`config.mk`:
```
export PLATFORM = asap7
export DESIGN_NAME = alu_arbiter
export DESIGN_NICKNAME = d
export VERILOG_FILES = /design/src/rtl/alu_pkg.sv /design/src/rtl/rr_pick.sv /design/src/rtl/alu_arbiter.sv
export SDC_FILE = /design/constraint.sdc
export NUM_CORES = 1
export LEC_CHECK = 0
export BUFFER_PORTS_ARGS = -buffer_cell BUFx4_ASAP7_75t_R
export CAP_MARGIN = 5
export CORE_MARGIN = 1
export CORE_UTILIZATION = 40
export CORNER = WC
export CTS_CLUSTER_DIAMETER = 30
export DETAILED_ROUTE_END_ITERATION = 10
export GPL_ROUTABILITY_DRIVEN = 0
export PLACE_DENSITY = 0.68
export SYNTH_ARGS = -nofsm -noshare
export SYNTH_HDL_FRONTEND = slang
export SYNTH_HIERARCHICAL = 1
export SYNTH_MINIMUM_KEEP_SIZE = 0
export SYNTH_SLANG_ARGS = --single-unit
```
`constraint.sdc`:
```
# times in ps, capacitances in fF
create_clock -name clk_i -period 410 [get_ports clk_i]
set_input_delay 61.5 -clock clk_i [delete_from_list [all_inputs] [get_ports clk_i]]
set_output_delay 61.5 -clock clk_i [all_outputs]
set_load 1 [all_outputs]
```
`src/rtl/alu_pkg.sv`:
```
// Shared definitions for the ALU arbiter: opcode constants, FSM state enum,
// exec-counter width and an opcode classification helper.
package alu_pkg;

    // 4-bit ALU opcodes; 0xD-0xF are undefined and execute in a single cycle
    localparam logic [3:0] OP_ADD  = 4'h0;
    localparam logic [3:0] OP_SUB  = 4'h1;
    localparam logic [3:0] OP_MUL  = 4'h2;
    localparam logic [3:0] OP_DIV  = 4'h3;
    localparam logic [3:0] OP_AND  = 4'h4;
    localparam logic [3:0] OP_OR   = 4'h5;
    localparam logic [3:0] OP_XOR  = 4'h6;
    localparam logic [3:0] OP_SLL  = 4'h7;
    localparam logic [3:0] OP_SRL  = 4'h8;
    localparam logic [3:0] OP_SRA  = 4'h9;
    localparam logic [3:0] OP_SLT  = 4'hA;
    localparam logic [3:0] OP_SLTU = 4'hB;
    localparam logic [3:0] OP_NET  = 4'hC;

    // Width of the EXEC down-counter; covers a multi-cycle latency up to 15
    localparam int CNT_W = 4;

    typedef enum logic [1:0] {
        IDLE = 2'd0,
        EXEC = 2'd1,
        RESP = 2'd2
    } state_t;

    // MUL and DIV are the only opcodes that take the long EXEC latency
    function automatic logic is_muldiv(input logic [3:0] op);
        return (op == OP_MUL) || (op == OP_DIV);
    endfunction

endpackage

```
`src/rtl/rr_pick.sv`:
```
// Round-robin picker: searches the request vector upward from ptr with
// wrap-around and returns a one-hot grant plus the winner index.
module rr_pick #(
    parameter int N_REQ = 2,
    parameter int PTR_W = 1
) (
    input  logic [N_REQ-1:0] req,
    input  logic [PTR_W-1:0] ptr,
    output logic [N_REQ-1:0] grant,
    output logic [PTR_W-1:0] winner
);

    logic             found;
    logic [PTR_W-1:0] idx;

    // First asserted request at or after ptr (modulo N_REQ) wins
    always_comb begin
        // NOTE: every output of a combinational block gets a default before any branch, otherwise paths that skip an assignment infer latches.
        grant  = '0;
        winner = '0;
        found  = 1'b0;
        idx    = '0;
        for (int i = 0; i < N_REQ; i++) begin
            idx = PTR_W'((int'(ptr) + i) % N_REQ);
            if (!found && req[idx]) begin
                found      = 1'b1;
                grant[idx] = 1'b1;
                winner     = idx;
            end
        end
    end

endmodule

```
`src/rtl/alu_arbiter.sv`:
```
// ALU arbiter: shares one combinational ALU among N_REQ requesters using a
// round-robin IDLE -> EXEC -> RESP transaction FSM.
// Optional feature: define ALU_ARBITER_DIV0_TRAP_EN to trap DIV by zero
// (one EXEC cycle, result all-ones, error flag set).
module alu_arbiter
    import alu_pkg::*;
#(
    parameter int N_REQ      = 2,
    parameter int MULDIV_LAT = 3
) (
    input  logic                clk_i,
    input  logic                rst_i,
    input  logic [N_REQ-1:0]    req_valid_i,
    output logic [N_REQ-1:0]    req_ready_o,
    input  logic [N_REQ*32-1:0] req_data1_i,
    input  logic [N_REQ*32-1:0] req_data2_i,
    input  logic [N_REQ*4-1:0]  req_op_i,
    output logic [N_REQ-1:0]    rsp_valid_o,
    input  logic [N_REQ-1:0]    rsp_ready_i,
    output logic [31:0]         rsp_result_o,
    output logic                rsp_zero_o,
    output logic                rsp_err_o,
    output logic [31:0]         alu_data1_o,
    output logic [31:0]         alu_data2_o,
    output logic [3:0]          alu_op_o,
    input  logic [31:0]         alu_result_i,
    input  logic                alu_zero_i,
    output logic                busy_o
);

    localparam int PTR_W = (N_REQ > 1) ? $clog2(N_REQ) : 1;

    state_t state_q, state_d;

    logic [PTR_W-1:0] ptr_q;
    logic [PTR_W-1:0] owner_q;
    logic [31:0]      data1_q, data2_q;
    logic [3:0]       op_q;
    logic [CNT_W-1:0] cnt_q;
    logic [31:0]      result_q;
    logic             zero_q;

    logic [N_REQ-1:0] grant;
    logic [PTR_W-1:0] winner;
    logic             grant_en;
    logic             capture;

    logic [31:0]      d1_arr [N_REQ];
    logic [31:0]      d2_arr [N_REQ];
    logic [3:0]       op_arr [N_REQ];
    logic [31:0]      sel_d1, sel_d2;
    logic [3:0]       sel_op;
    logic [CNT_W-1:0] sel_len;

    // Unpack the per-requester payload buses so the winner can index them
    for (genvar k = 0; k < N_REQ; k++) begin : g_unpack
        assign d1_arr[k] = req_data1_i[k*32 +: 32];
        assign d2_arr[k] = req_data2_i[k*32 +: 32];
        assign op_arr[k] = req_op_i[k*4 +: 4];
    end

    rr_pick #(
        .N_REQ (N_REQ),
        .PTR_W (PTR_W)
    ) u_rr_pick (
        .req    (req_valid_i),
        .ptr    (ptr_q),
        .grant  (grant),
        .winner (winner)
    );

    assign sel_d1 = d1_arr[winner];
    assign sel_d2 = d2_arr[winner];
    assign sel_op = op_arr[winner];

`ifdef ALU_ARBITER_DIV0_TRAP_EN
    logic trap_q;
    logic err_q;
    logic sel_trap;

    assign sel_trap = (sel_op == OP_DIV) && (sel_d2 == '0);
`endif

    // EXEC length minus one for the request being granted this cycle
    always_comb begin
        sel_len = is_muldiv(sel_op) ? CNT_W'(MULDIV_LAT - 1) : '0;
`ifdef ALU_ARBITER_DIV0_TRAP_EN
        if (sel_trap) begin
            sel_len = '0;
        end
`endif
    end

    // State register
    always_ff @(posedge clk_i) begin
        // NOTE: clocked state is written with non-blocking assignments so every register samples pre-edge values, independent of block ordering.
        if (rst_i) begin
            state_q <= IDLE;
        end else begin
            state_q <= state_d;
        end
    end

    // Next-state, handshake strobes and one-hot response valid
    always_comb begin
        state_d     = state_q;
        req_ready_o = '0;
        rsp_valid_o = '0;
        grant_en    = 1'b0;
        capture     = 1'b0;
        case (state_q)
            IDLE: begin
                if (req_valid_i != '0) begin
                    req_ready_o = grant;
                    grant_en    = 1'b1;
                    state_d     = EXEC;
                end
            end
            EXEC: begin
                if (cnt_q == '0) begin
                    capture = 1'b1;
                    state_d = RESP;
                end
            end
            RESP: begin
                rsp_valid_o[owner_q] = 1'b1;
                if (rsp_ready_i[owner_q]) begin
                    state_d = IDLE;
                end
            end
            default: state_d = IDLE;
        endcase
    end

    // Grant bookkeeping, operand latch, EXEC countdown and result capture
    always_ff @(posedge clk_i) begin
        // NOTE: the datapath registers are reset as well because alu_*_o and rsp_* are directly observable and must read zero after reset.
        if (rst_i) begin
            ptr_q    <= '0;
            owner_q  <= '0;
            data1_q  <= '0;
            data2_q  <= '0;
            op_q     <= '0;
            cnt_q    <= '0;
            result_q <= '0;
            zero_q   <= 1'b0;
`ifdef ALU_ARBITER_DIV0_TRAP_EN
            trap_q   <= 1'b0;
            err_q    <= 1'b0;
`endif
        end else begin
            if (grant_en) begin
                owner_q <= winner;
                ptr_q   <= (winner == PTR_W'(N_REQ - 1)) ? '0 : winner + PTR_W'(1);
                data1_q <= sel_d1;
                data2_q <= sel_d2;
                op_q    <= sel_op;
                cnt_q   <= sel_len;
`ifdef ALU_ARBITER_DIV0_TRAP_EN
                trap_q  <= sel_trap;
`endif
            end else if ((state_q == EXEC) && (cnt_q != '0)) begin
                cnt_q <= cnt_q - CNT_W'(1);
            end

            if (capture) begin
`ifdef ALU_ARBITER_DIV0_TRAP_EN
                if (trap_q) begin
                    result_q <= '1;
                    zero_q   <= 1'b0;
                    err_q    <= 1'b1;
                end else begin
                    result_q <= alu_result_i;
                    zero_q   <= alu_zero_i;
                    err_q    <= 1'b0;
                end
`else
                result_q <= alu_result_i;
                zero_q   <= alu_zero_i;
`endif
            end
        end
    end

    assign alu_data1_o  = data1_q;
    assign alu_data2_o  = data2_q;
    assign alu_op_o     = op_q;
    assign rsp_result_o = result_q;
    assign rsp_zero_o   = zero_q;
`ifdef ALU_ARBITER_DIV0_TRAP_EN
    assign rsp_err_o    = err_q;
`else
    assign rsp_err_o    = 1'b0;
`endif
    assign busy_o       = (state_q != IDLE);

endmodule

```
==> results by group, run 1 <==
Worst setup path
  • Critical-path maximum fanout: 4
  • Worst-path cell chain: OA211x2, AND2x2, BUFx6f
  • Slowest CP cell: DFFHQNx1
  • Worst setup SP type: flip-flop
  • CP endpoint kind: primary output
  • Crit Path Class: reg -> out
  • Slowest cell delay on critical path: 94 ps
  • CP Data Required Time: 349 ps
  • Crit path DAT: 334 ps

Pwr
  • P_leak: 1450 nW
  • IR Drop Worst-Case VDD: 2290 uV
  • PwrDens: 6600 mW/mm^2
  • Tot Pwr: 0.746 mW

Placement
  • I/O Buffers: 280
  • Pre-CTS setup slack: 26.3 ps
  • Post-DP HPWL: 1520 um
  • Placed cell areas: 110 um^2
  • Placed instance count: 1003

STA
  • Post-Route Setup TNS: 0 ps
  • Clk_skew: 6.38 ps
  • Final hold vios: 0
  • RSZ-0062 raised after global routing: true
  • # setup viols final: 0
  • WHS: 18.4 ps
  • Worst Tran Pin Value: 173 ps
  • Slew Limit Fails: 0
  • Worst setup margin: 14.8 ps
  • Peak Freq: 2530 MHz
  • Crit share post-route: 96.4%
  • Tmin final: 395 ps
  • Slew headroom: 45.9%

Synth
  • Post-synthesis cell count: 686
  • Synth top area cells: DFFHQNx1 (38%), OA211x2 (15%), AOI211x1 (15%)
  • Seq/Total Area, Yosys: 38.4%
  • Yosys reg bits: 109
  • Mean Syn Cell Area: 0.121 um^2
  • Yosys cell types: 24
  • Mapped Area: 82.7 um^2
  • Top cell type's share of synthesized area: 38.4%
  • Syn Nets: 861
  • Cell type with the highest aggregate area in the netlist: DFFHQNx1
  • Synth warn: 33

Clock tree
  • Worst skew pair latency: 97 ps
  • CTS buffer count: 9
  • CTS max path bufs: 2
  • TritonCTS clock tree: built
  • H-tree depth: 3
  • Clock-pin slew on the worst setup and hold paths: 46 ps
  • CTS Sinks: 109
  • Clk Tree Root Cell: BUFx4

Drt
  • DR vias/cell: 6.14
  • First-iteration detailed-routing DRC count: 90
  • DR vias: 6311
  • DRT Wirelength: 2020 um
  • Drt wl/cell: 1.96 um
  • TritonRoute pass-1 iters: 3
  • Post-route ant nets: 0
  • Drc violations: 0

Final layout
  • Final design utilization: 56.3%
  • Design area: 113 um^2
  • FILL cells: 1080
  • P&R area growth vs syn: 36.7%
  • Finished Layout Cells: 1028
  • Ratio of cells with drive above 1 in the final layout: 47.7%
  • Ant diodes: 0
  • Final net count: 1095

Global route
  • First-pass GRT wire length: 3080 um
  • Tot GR Track Use: 9.05%
  • Number of global-route vias before repair: 6110
  • Gr ovfl total: 0
  • Largest net degree at the start of global routing: 43

Floorplanning
  • Core Footprint: 201 um^2
  • Num rows: 52
  • I/O pin count: 282
  • Die Wd: 16.4 um
  • Initial Util: 41.2%
  • Die height: 16.4 um
  • Die footprint: 268 um^2

Flow run
  • Max-Cap Viols: 0

Status
  • Outcome: finished, final reports clean

Hold path
  • HP Class: in -> reg
-- Yosys cell counts, drive strengths merged --
| cell type | instances |
|---|---|
| XNOR2 | 2 |
| BUF | 86 |
| OA211 | 104 |
| AND3 | 2 |
| OR5 | 1 |
| AND2 | 6 |
| AO22 | 1 |
| AND4 | 1 |
| OR4 | 3 |
| XOR2 | 1 |
| INV | 183 |
| TIELO | 1 |
| AOI211 | 69 |
| NAND2 | 104 |
| OA21 | 2 |
| AND5 | 1 |
| OR3 | 3 |
| AO21 | 1 |
| DFFHQN | 109 |
| NOR2 | 3 |
| AOI21 | 3 |
-- worst paths after layout --
| kind | to | startpoint | slack [ps] | cells after the start |
|---|---|---|---|---|
| worst max register to register | alu_data2_o[17] | ptr_q | 22 | 7 |
| worst min-delay path | rsp_result_o[27] | alu_result_i[27] | 18 | 2 |
| worst max-delay path | req_ready_o[0] | state_q[0] | 15 | 3 |
| worst min register to register | alu_data2_o[4] | alu_data2_o[4] | 85 | 1 |
-- worst max-delay path, delay by kind of cell (launching register included) --
| kind | cells | cell delay (ps) |
|---|---|---|
| AO/OA/AOI/OAI | 1 | 77 |
| buffers and inverters | 1 | 26 |
| flip-flops | 1 | 94 |
| AND/OR/NAND/NOR | 1 | 40 |
-- cell type report --
cell class              count  area, um^2  area share, %
well taps                 104        3.03           2.68
clock buffers              14        2.14           1.89
clock inverters             1      0.0729         0.0644
multi-input cells         307        36.4           32.2
tie cells                   1      0.0437         0.0387
inverters                 183        8.02           7.09
flip-flops and latches    109        31.8           28.1
repair buffers            309        31.6           27.9
-- cell families (layout without fill, tap and decap cells) --
family | after synthesis | count (layout) | share of synthesized area (%)
other | 1 | 1 | 0.0529
DFF | 109 | 109 | 38.4
buffers and inverters | 269 | 507 | 17.5
AOI/OAI and AO/OA | 180 | 180 | 30.2
and+or+nand+nor | 124 | 124 | 13.3
xor gates and xnor gates | 3 | 3 | 0.582
-- where the power goes --
part	total (mW)	switching, mW	internal [mW]
clock network	0.161	0.0794	0.0818
logic	0.260	0.107	0.152
registers	0.325	0.0226	0.302
-- sequential cells by signal (all words and copies together), names as in the netlist --
signal        count
alu_data2_o      32
owner_q           1
rsp_result_o     32
ptr_q             1
state_q           2
alu_op_o          4
alu_data1_o      32
rsp_zero_o        1
cnt_q             4
-- layer usage --
| layer | vias up | wire length, um | track usage, % |
|---|---|---|---|
| M1 | 2630 | - | - |
| M2 | 3092 | 771 | 20.1 |
| M3 | 423 | 734 | 13.7 |
| M4 | 166 | 333 | 7.09 |
| M5 | 0 | 177 | 4.67 |
| M6 | 0 | 0 | 0 |
| M7 | - | 0 | 0 |
-- what timing repair did --
action,CTS,global route
gates resized for setup,4,10
setup buffers,9,1
hold buffers,0,0
pin swaps,3,2
setup endpoints to repair,2,57
endpoints found under the hold margin,0,0
cloned,1,0
-- cells in the final DEF, fill, tap and decap left out --
cell type / count
AND2x2: 6
AND3x1: 2
AND4x1: 1
AND5x1: 1
AO21x2: 1
AO22x1: 1
AOI211x1: 69
AOI21x1: 3
BUFx10: 2
BUFx12f: 1
BUFx2: 15
BUFx24: 2
BUFx3: 7
BUFx4: 288
BUFx4f: 2
BUFx5: 1
BUFx6f: 5
DFFHQNx1: 109
INVx1: 182
INVx2: 1
INVx3: 1
NAND2x1: 104
NOR2x1: 3
OA211x2: 104
OA21x2: 2
OR3x1: 3
OR4x1: 3
OR5x1: 1
TIELOx1: 1
XNOR2x2: 2
XOR2x2: 1
Note: power is estimated with default switching activity, not from simulation.
==> run 2: changes to the inputs <==
- ABC_AREA: unset -> 1
- PLACE_DENSITY: 0.68 -> 0.69
- SETUP_SLACK_MARGIN: unset -> 20.0
==> run 2 against run 1 <==
Against the previous run:
- register-to-register slack gained 2 ps
- final area grew 11%
- count of clock-buffer cells in the layout shrank 5
==> results by group, run 2 <==
STA
  • Slew Limit Fails: 0 (unchanged)
  • Clk_skew: 8.81 ps (+2.43 ps)
  • Crit share post-route: 96.2% (-0.21 points)
  • # setup viols final: 0 (unchanged)
  • Worst Tran Pin Value: 180 ps (+7.23 ps)
  • Slew headroom: 43.7% (-2.3 points)
  • WHS: 20.4 ps (+1.98 ps)
  • Tmin final: 394 ps (-0.864 ps)
  • RSZ-0062 raised after global routing: true
  • Peak Freq: 2540 MHz (+0.22%)
  • Final hold vios: 0 (unchanged)

Drt
  • DRT Wirelength: 2210 um (+9.3%)
  • DR vias/cell: 6.03 (-1.8%)
  • M3 routed WL: 1090 um (+48%)
  • DR vias: 6966 (+10%)
  • Drt wl/cell: 1.91 um (-2.7%)
  • M4 wire length: 188 um (-44%)
  • WL M2: 731 um (-5.2%)
  • First-iteration detailed-routing DRC count: 111 (+23%)
  • Drc violations: 0 (unchanged)
  • Post-route ant nets: 0 (unchanged)
  • TritonRoute pass-1 iters: 3 (unchanged)

Pwr
  • Switching Share: 33.3% (+5.3 points)
  • Tot Pwr: 0.762 mW (+2.2%)
  • NetSw: 0.254 mW (+21%)
  • IR Drop Worst-Case VDD: 2470 uV (+7.8%)
  • Clock power share: 18.4% (-3.2 points)
  • Combinational share of power: 40.8% (+5.9 points)
  • Share of power burned in registers: 40.9% (-2.6 points)
  • P_leak: 1710 nW (+18%)
  • Int Power: 0.507 mW (-5.4%)
  • PwrDens: 6070 mW/mm^2 (-8.0%)

Worst setup path
  • CP Data Required Time: 349 ps (about the same)
  • Worst setup SP type: flip-flop
  • Crit path DAT: 333 ps (about the same)
  • Crit Path Class: reg -> out
  • CP endpoint kind: primary output
  • Critical-path maximum fanout: 3 (-1)

Clock tree
  • CTS Sinks: 109 (unchanged)
  • Worst skew pair latency: 100 ps (+4 ps)
  • Clk Tree Root Cell: BUFx4
  • Clock-pin slew on the worst setup and hold paths: 60 ps (+14 ps)
  • H-tree depth: 3 (unchanged)
  • TritonCTS clock tree: built
  • CTS buffer count: 9 (unchanged)
  • CTS max path bufs: 2 (unchanged)

Synth
  • Yosys reg bits: 109 (unchanged)
  • Main synth FF type: DFFHQNx1
  • Post-synth ARST share: 0% (unchanged)
  • Simple-gate share of the synthesized area: 12.5% (-0.74 points)
  • Post-synthesis cell count: 597 (-13%)
  • Most numerous cell in the Yosys netlist: INVx1
  • XOR/XNOR Fraction of Synth Area: 0% (-0.58 points)
  • Synth top area cells: DFFHQNx1 (40%), AOI21x1 (15%), AOI22x1 (12%)
  • Syn Nets: 772 (-10%)
  • Seq/Total Area, Yosys: 40.5% (+2.0 points)
  • Mapped Area: 78.6 um^2 (-5.0%)
  • Mean Syn Cell Area: 0.132 um^2 (+9.1%)
  • Top cell type's share of synthesized area: 40.5% (+2.0 points)
  • Synth top cells by count: INVx1 (121), DFFHQNx1 (109), AOI21x1 (103)
  • Largest family of logic cells by synthesized area: compound AO/OA/AOI/OAI gates
  • Cell type with the highest aggregate area in the netlist: DFFHQNx1
  • Yosys cell types: 26 (+8.3%)
  • Post-synthesis compound-gate area fraction: 33.2% (+3.0 points)
  • Adder-cell area share of the yosys netlist: 0% (unchanged)
  • Synth warn: 33 (unchanged)

Global route
  • Tot GR Track Use: 10.4% (+1.4 points)
  • M2 Usage GRT: 20.3% (+0.19 points)
  • First-pass GRT wire length: 3500 um (+14%)
  • Gr ovfl total: 0 (unchanged)
  • GR Util M4: 3.22% (-3.9 points)
  • Most Used Layer, Global Route: M3
  • Routing usage on M3: 21.8% (+8.1 points)
  • Number of global-route vias before repair: 7245 (+19%)
  • Largest net degree at the start of global routing: 44 (+2.3%)

Floorplanning
  • Num rows: 51 (-1.9%)
  • Initial Util: 40.8% (-0.39 points)
  • Die height: 16.0 um (-2.2%)
  • Die Wd: 16.0 um (-2.2%)
  • Core Footprint: 193 um^2 (-4.1%)
  • I/O pin count: 282 (unchanged)
  • Die footprint: 256 um^2 (-4.4%)

Placement
  • I/O Buffers: 280 (unchanged)
  • Placed cell areas: 108 um^2 (-1.6%)
  • Post-DP HPWL: 1650 um (+8.0%)

Final layout
  • Commonest cells after routing, fill and taps aside: BUFx4 (284), BUFx2 (179), INVx1 (116)
  • Design area: 126 um^2 (+11%)
  • Final design utilization: 65.2% (+8.9 points)
  • Ant diodes: 0 (unchanged)
  • Ratio of cells with drive above 1 in the final layout: 54.6% (+6.9 points)
  • P&R area growth vs syn: 59.9%
  • Most common cell after layout, fill and taps aside: BUFx4
  • Final net count: 1223 (+12%)

Status
  • Outcome: finished, final reports clean

Hold path
  • HP Class: in -> reg

Flow run
  • Max-Cap Viols: 0 (unchanged)
-- run 2: changes by cell type after synthesis, sizes merged, moves of 3 or more --
cell and change:
OA211 -101, OR4 -3, OA21 +33, NAND2 -21, INV -58, AOI22 +66
AOI21 +100, BUF -37, AOI211 -69
-- run 2: power by group through the flow --
stage / logic, mW / clock network [mW] / registers [mW]
3_5_place_dp: 0.275 / 0 / 0.323
5_1_grt: 0.325 / 0.150 / 0.313
2_1_floorplan: 0.171 / 0 / 0.321
6_report: 0.311 / 0.140 / 0.311
4_1_cts: 0.303 / 0.142 / 0.312
3_3_place_gp: 0.273 / 0 / 0.322
-- run 2: cell families after synthesis --
group / after synthesis
buffers and inverters: 174
flip-flops: 109
other: 1
AO/OA/AOI/OAI: 211
AND/OR/NAND/NOR: 102
-- run 2: path summary, 6_finish.rpt --
kind | start | endpoint | slack (ps) | cells past startpoint
setup reg to reg | state_q[1] | alu_data1_o[9] | 24 | 9
setup / recovery | state_q[1] | req_ready_o[0] | 16 | 5
hold reg to reg | cnt_q[3] | cnt_q[3] | 88 | 1
hold / removal | alu_result_i[21] | rsp_result_o[21] | 20 | 3
-- run 2: repair_timing --
item,4_1_cts,5_1_grt
endpoints found under the setup margin,9,71
setup buffers,11,3
gates resized for setup,14,24
hold buffers,160,7
hold endpoints to repair,98,6
gates cloned,0,1
pin swaps,5,5
-- run 2: final cells by class --
| type | count | area (um^2) |
|---|---|---|
| Timing Repair Buffer | 488 | 45.8 |
| Timing Repair inverter | 1 | 0.0583 |
| Clock buffer | 9 | 0.919 |
| Multi-Input combinational cell | 313 | 36.3 |
| Clock inverter | 7 | 1.81 |
| Sequential cell | 109 | 31.8 |
| Fill cell | 908 | 67.0 |
| Inverter | 125 | 5.93 |
| Tap cell | 102 | 2.97 |
| Tie cell | 1 | 0.0437 |
-- run 2: worst max-delay path, cell delays in order, from the launching register on --
cell	delay (ps)
DFFHQNx1	92
BUFx3	38
NAND2x2	22
NOR2x2	23
AND2x4	32
BUFx6f	24
-- run 2: per-layer routing --
layer  vias to the layer above  share of wire (%)
M3                         428                 49
M7                           -                  0
M2                        3536                 33
M1                        2810                  -
M4                         190                8.5
M6                           0                  0
M5                           2                8.9
-- run 2: through the flow --
| stage | cells | setup WS (ps) | setup TNS, ps |
|---|---|---|---|
| floorplan | 597 | 16.0 | 0 |
| global placement | 957 | 33.0 | 0 |
| detailed placement | 957 | 25.7 | 0 |
| CTS | 1144 | 11.5 | 0 |
| global route | 1155 | -4.05 | -6.96 |
| finish | 1155 | 15.7 | 0 |
==> run 3: changes to the inputs <==
- BUFFER_PORTS_ARGS: -buffer_cell BUFx4_ASAP7_75t_R -> unset
- DONT_BUFFER_PORTS: unset -> 1
- PLACE_DENSITY: 0.69 -> 0.56
==> run 3 against run 2 <==
Against the previous run:
- the flow now finishes with violations (hold timing)
- clock power is 10% higher
- via count down 6.9%
- worst hold slack worse by 30 ps
- non-clock buffer count decreased by 145
- sequential share of layout area rose by 4.4 points
- largest cell class is now multi-input combinational cells
==> results by group, run 3 (synthesis gave the netlist of run 2 again) <==
Drt
  • M4 wire length: 257 um (+37%)
  • DR vias/cell: 6.42 (+6.5%)
  • TritonRoute pass-1 iters: 4 (+1)
  • DRT Wirelength: 2110 um (-4.5%)
  • Post-route ant nets: 0 (unchanged)
  • Drt wl/cell: 2.08 um (+9.2%)
  • M3 routed WL: 1030 um (-5.4%)
  • DR vias: 6485 (-6.9%)
  • First-iteration detailed-routing DRC count: 69 (-38%)
  • Drc violations: 0 (unchanged)
  • WL M2: 636 um (-13%)

STA
  • Slew headroom: 15.6% (-28 points)
  • Worst Tran Pin Value: 270 ps (+89.7 ps)
  • Worst setup margin: 26.1 ps (+10.4 ps)
  • RSZ-0062 raised after global routing: true
  • Final hold vios: 36 (+36)
  • Post-Route Setup TNS: 0 ps (unchanged)
  • Crit share post-route: 93.6% (-2.5 points)
  • Tmin final: 384 ps (-10.4 ps)
  • Slew Limit Fails: 0 (unchanged)
  • WHS: -9.82 ps (-30.2 ps)
  • Peak Freq: 2610 MHz (+2.7%)
  • Clk_skew: 7.82 ps (-0.989 ps)
  • # setup viols final: 0 (unchanged)

Pwr
  • Tot Pwr: 0.715 mW (-6.2%)
  • PwrDens: 6690 mW/mm^2 (+10%)
  • IR Drop Worst-Case VDD: 2190 uV (-12%)
  • P_leak: 1260 nW (-26%)

Worst setup path
  • Crit Path Class: reg -> reg
  • CP Data Required Time: 483 ps (+134 ps)
  • Slowest cell delay on critical path: 101 ps (+9 ps)
  • Crit-path leading delay family: buffers and inverters
  • CP endpoint kind: flip-flop
  • Crit path DAT: 457 ps (+124 ps)
  • CP dominant cell by count: NAND2x2
  • Cell depth of the worst setup path: 8 (+3)
  • Worst Setup SP: state_q[0]
  • Worst-path cell chain: NAND2x2, NOR2x2, BUFx3, NAND2x2, INVx6, BUFx12f, AOI22x1, AOI21x1
  • Reg2Reg Depth: 8 (-1)
  • CP bufs+invs: 3 (+1)
  • Slowest CP cell: DFFHQNx1
  • Critical-path maximum fanout: 15 (+12)
  • R2R Path Start: state_q[0]
  • Worst setup SP type: flip-flop

Hold path
  • Min-Delay Path Depth: 3 (unchanged)
  • HP Class: in -> reg
  • Worst Hold Launch: req_data2_i[50]

Clock tree
  • CTS max path bufs: 2 (unchanged)
  • Clk Tree Root Cell: BUFx4
  • TritonCTS clock tree: built
  • H-tree depth: 3 (unchanged)
  • Clock-pin slew on the worst setup and hold paths: 49 ps (-11 ps)
  • CTS Sinks: 109 (unchanged)
  • Worst skew pair latency: 98 ps (-2 ps)
  • CTS buffer count: 9 (unchanged)

Placement
  • Placed cell areas: 79.3 um^2 (-27%)
  • Pre-CTS setup slack: 29.9 ps (+4.21 ps)
  • Placed instance count: 677 (-29%)
  • Post-DP HPWL: 1380 um (-16%)
  • I/O Buffers: 0 (-100%)

Flow run
  • Max-Cap Viols: 0 (unchanged)

Global route
  • Largest net degree at the start of global routing: 103 (+130%)
  • Tot GR Track Use: 8.71% (-1.7 points)
  • Number of global-route vias before repair: 5632 (-22%)
  • First-pass GRT wire length: 2870 um (-18%)
  • Gr ovfl total: 0 (unchanged)

Final layout
  • Final net count: 1078 (-12%)
  • Most common cell after layout, fill and taps aside: BUFx2
  • P&R area growth vs syn: 36.1%
  • FILL cells: 876 (-3.5%)
  • Design area: 107 um^2 (-15%)
  • Ratio of cells with drive above 1 in the final layout: 46.9% (-7.7 points)
  • Finished Layout Cells: 1010 (-13%)
  • Ant diodes: 0 (unchanged)
  • Commonest cells after routing, fill and taps aside: BUFx2 (315), INVx1 (119), DFFHQNx1 (109)

Status
  • Failing checks: hold timing
  • Outcome: finished, violations left

Floorplanning
  • Die footprint: 256 um^2 (unchanged)
  • I/O pin count: 282 (unchanged)
  • Die height: 16.0 um (unchanged)
  • Num rows: 51 (unchanged)
  • Initial Util: 40.8% (unchanged)
  • Die Wd: 16.0 um (unchanged)
  • Core Footprint: 193 um^2 (unchanged)
==> run 3: changes by cell type in the layout (fill, tap and decap cells not counted), moves of 3 or more <==
cell,delta
BUFx4,-275
BUFx2,+136
BUFx6f,-8
BUFx12f,+6
CKINVDCx8,-3
INVx1,+3
INVx2,-3
INVx6,+3
==> run 3: worst min-delay path, cell delays in order <==
cell and delay (ps):
BUFx2 24, AOI22x1 16, AOI21x1 14
==> run 3: what timing repair did <==
item,in CTS,in global routing
setup buffers,3,6
endpoints found under the setup margin,2,83
hold buffers,138,169
gates resized for setup,4,32
pin swaps,3,3
cloned,0,1
endpoints found under the hold margin,104,83
==> run 3: where the power goes <==
group	switching [mW]	leakage [nW]	internal (mW)
registers	0.0144	297	0.297
logic	0.135	921	0.113
clock network	0.0882	38.6	0.0658
==> run 3: area by class of cell <==
class,count,area [um^2],area share (%)
multi-input combinational,313,36.1,33.8
sequential,109,31.8,29.7
timing repair buffer,343,27.5,25.7
inverter,125,5.90,5.52
tap,102,2.97,2.78
clock buffer,11,1.56,1.46
clock inverter,5,0.977,0.914
timing repair inverter,1,0.0729,0.0682
tie,1,0.0437,0.0409
==> run 3: final timing paths <==
| check | to | slack (ps) |
|---|---|---|
| hold / removal | alu_data2_o[18] | -10 |
| setup reg to reg | alu_data2_o[25] | 26 |
| hold reg to reg | cnt_q[3] | 87 |
| setup / recovery | alu_data2_o[25] | 26 |
==> run 3: layer usage <==
layer	GRT usage [%]	up-vias	part of all wire, %
M7	0	-	0
M6	0	0	0
M5	5.09	0	8.6
M4	4.26	177	12
M3	16.7	525	49
M2	16.8	3263	30
M1	-	2520	-
==> run 3: stage by stage <==
stage	hold WS, ps	util [%]
final	-9.82	55.5
after global routing	-18.1	55.5
after CTS	-56.4	47.9
after detailed placement	60.9	41.2
after global placement	63.0	41.2
after floorplan	71.1	-
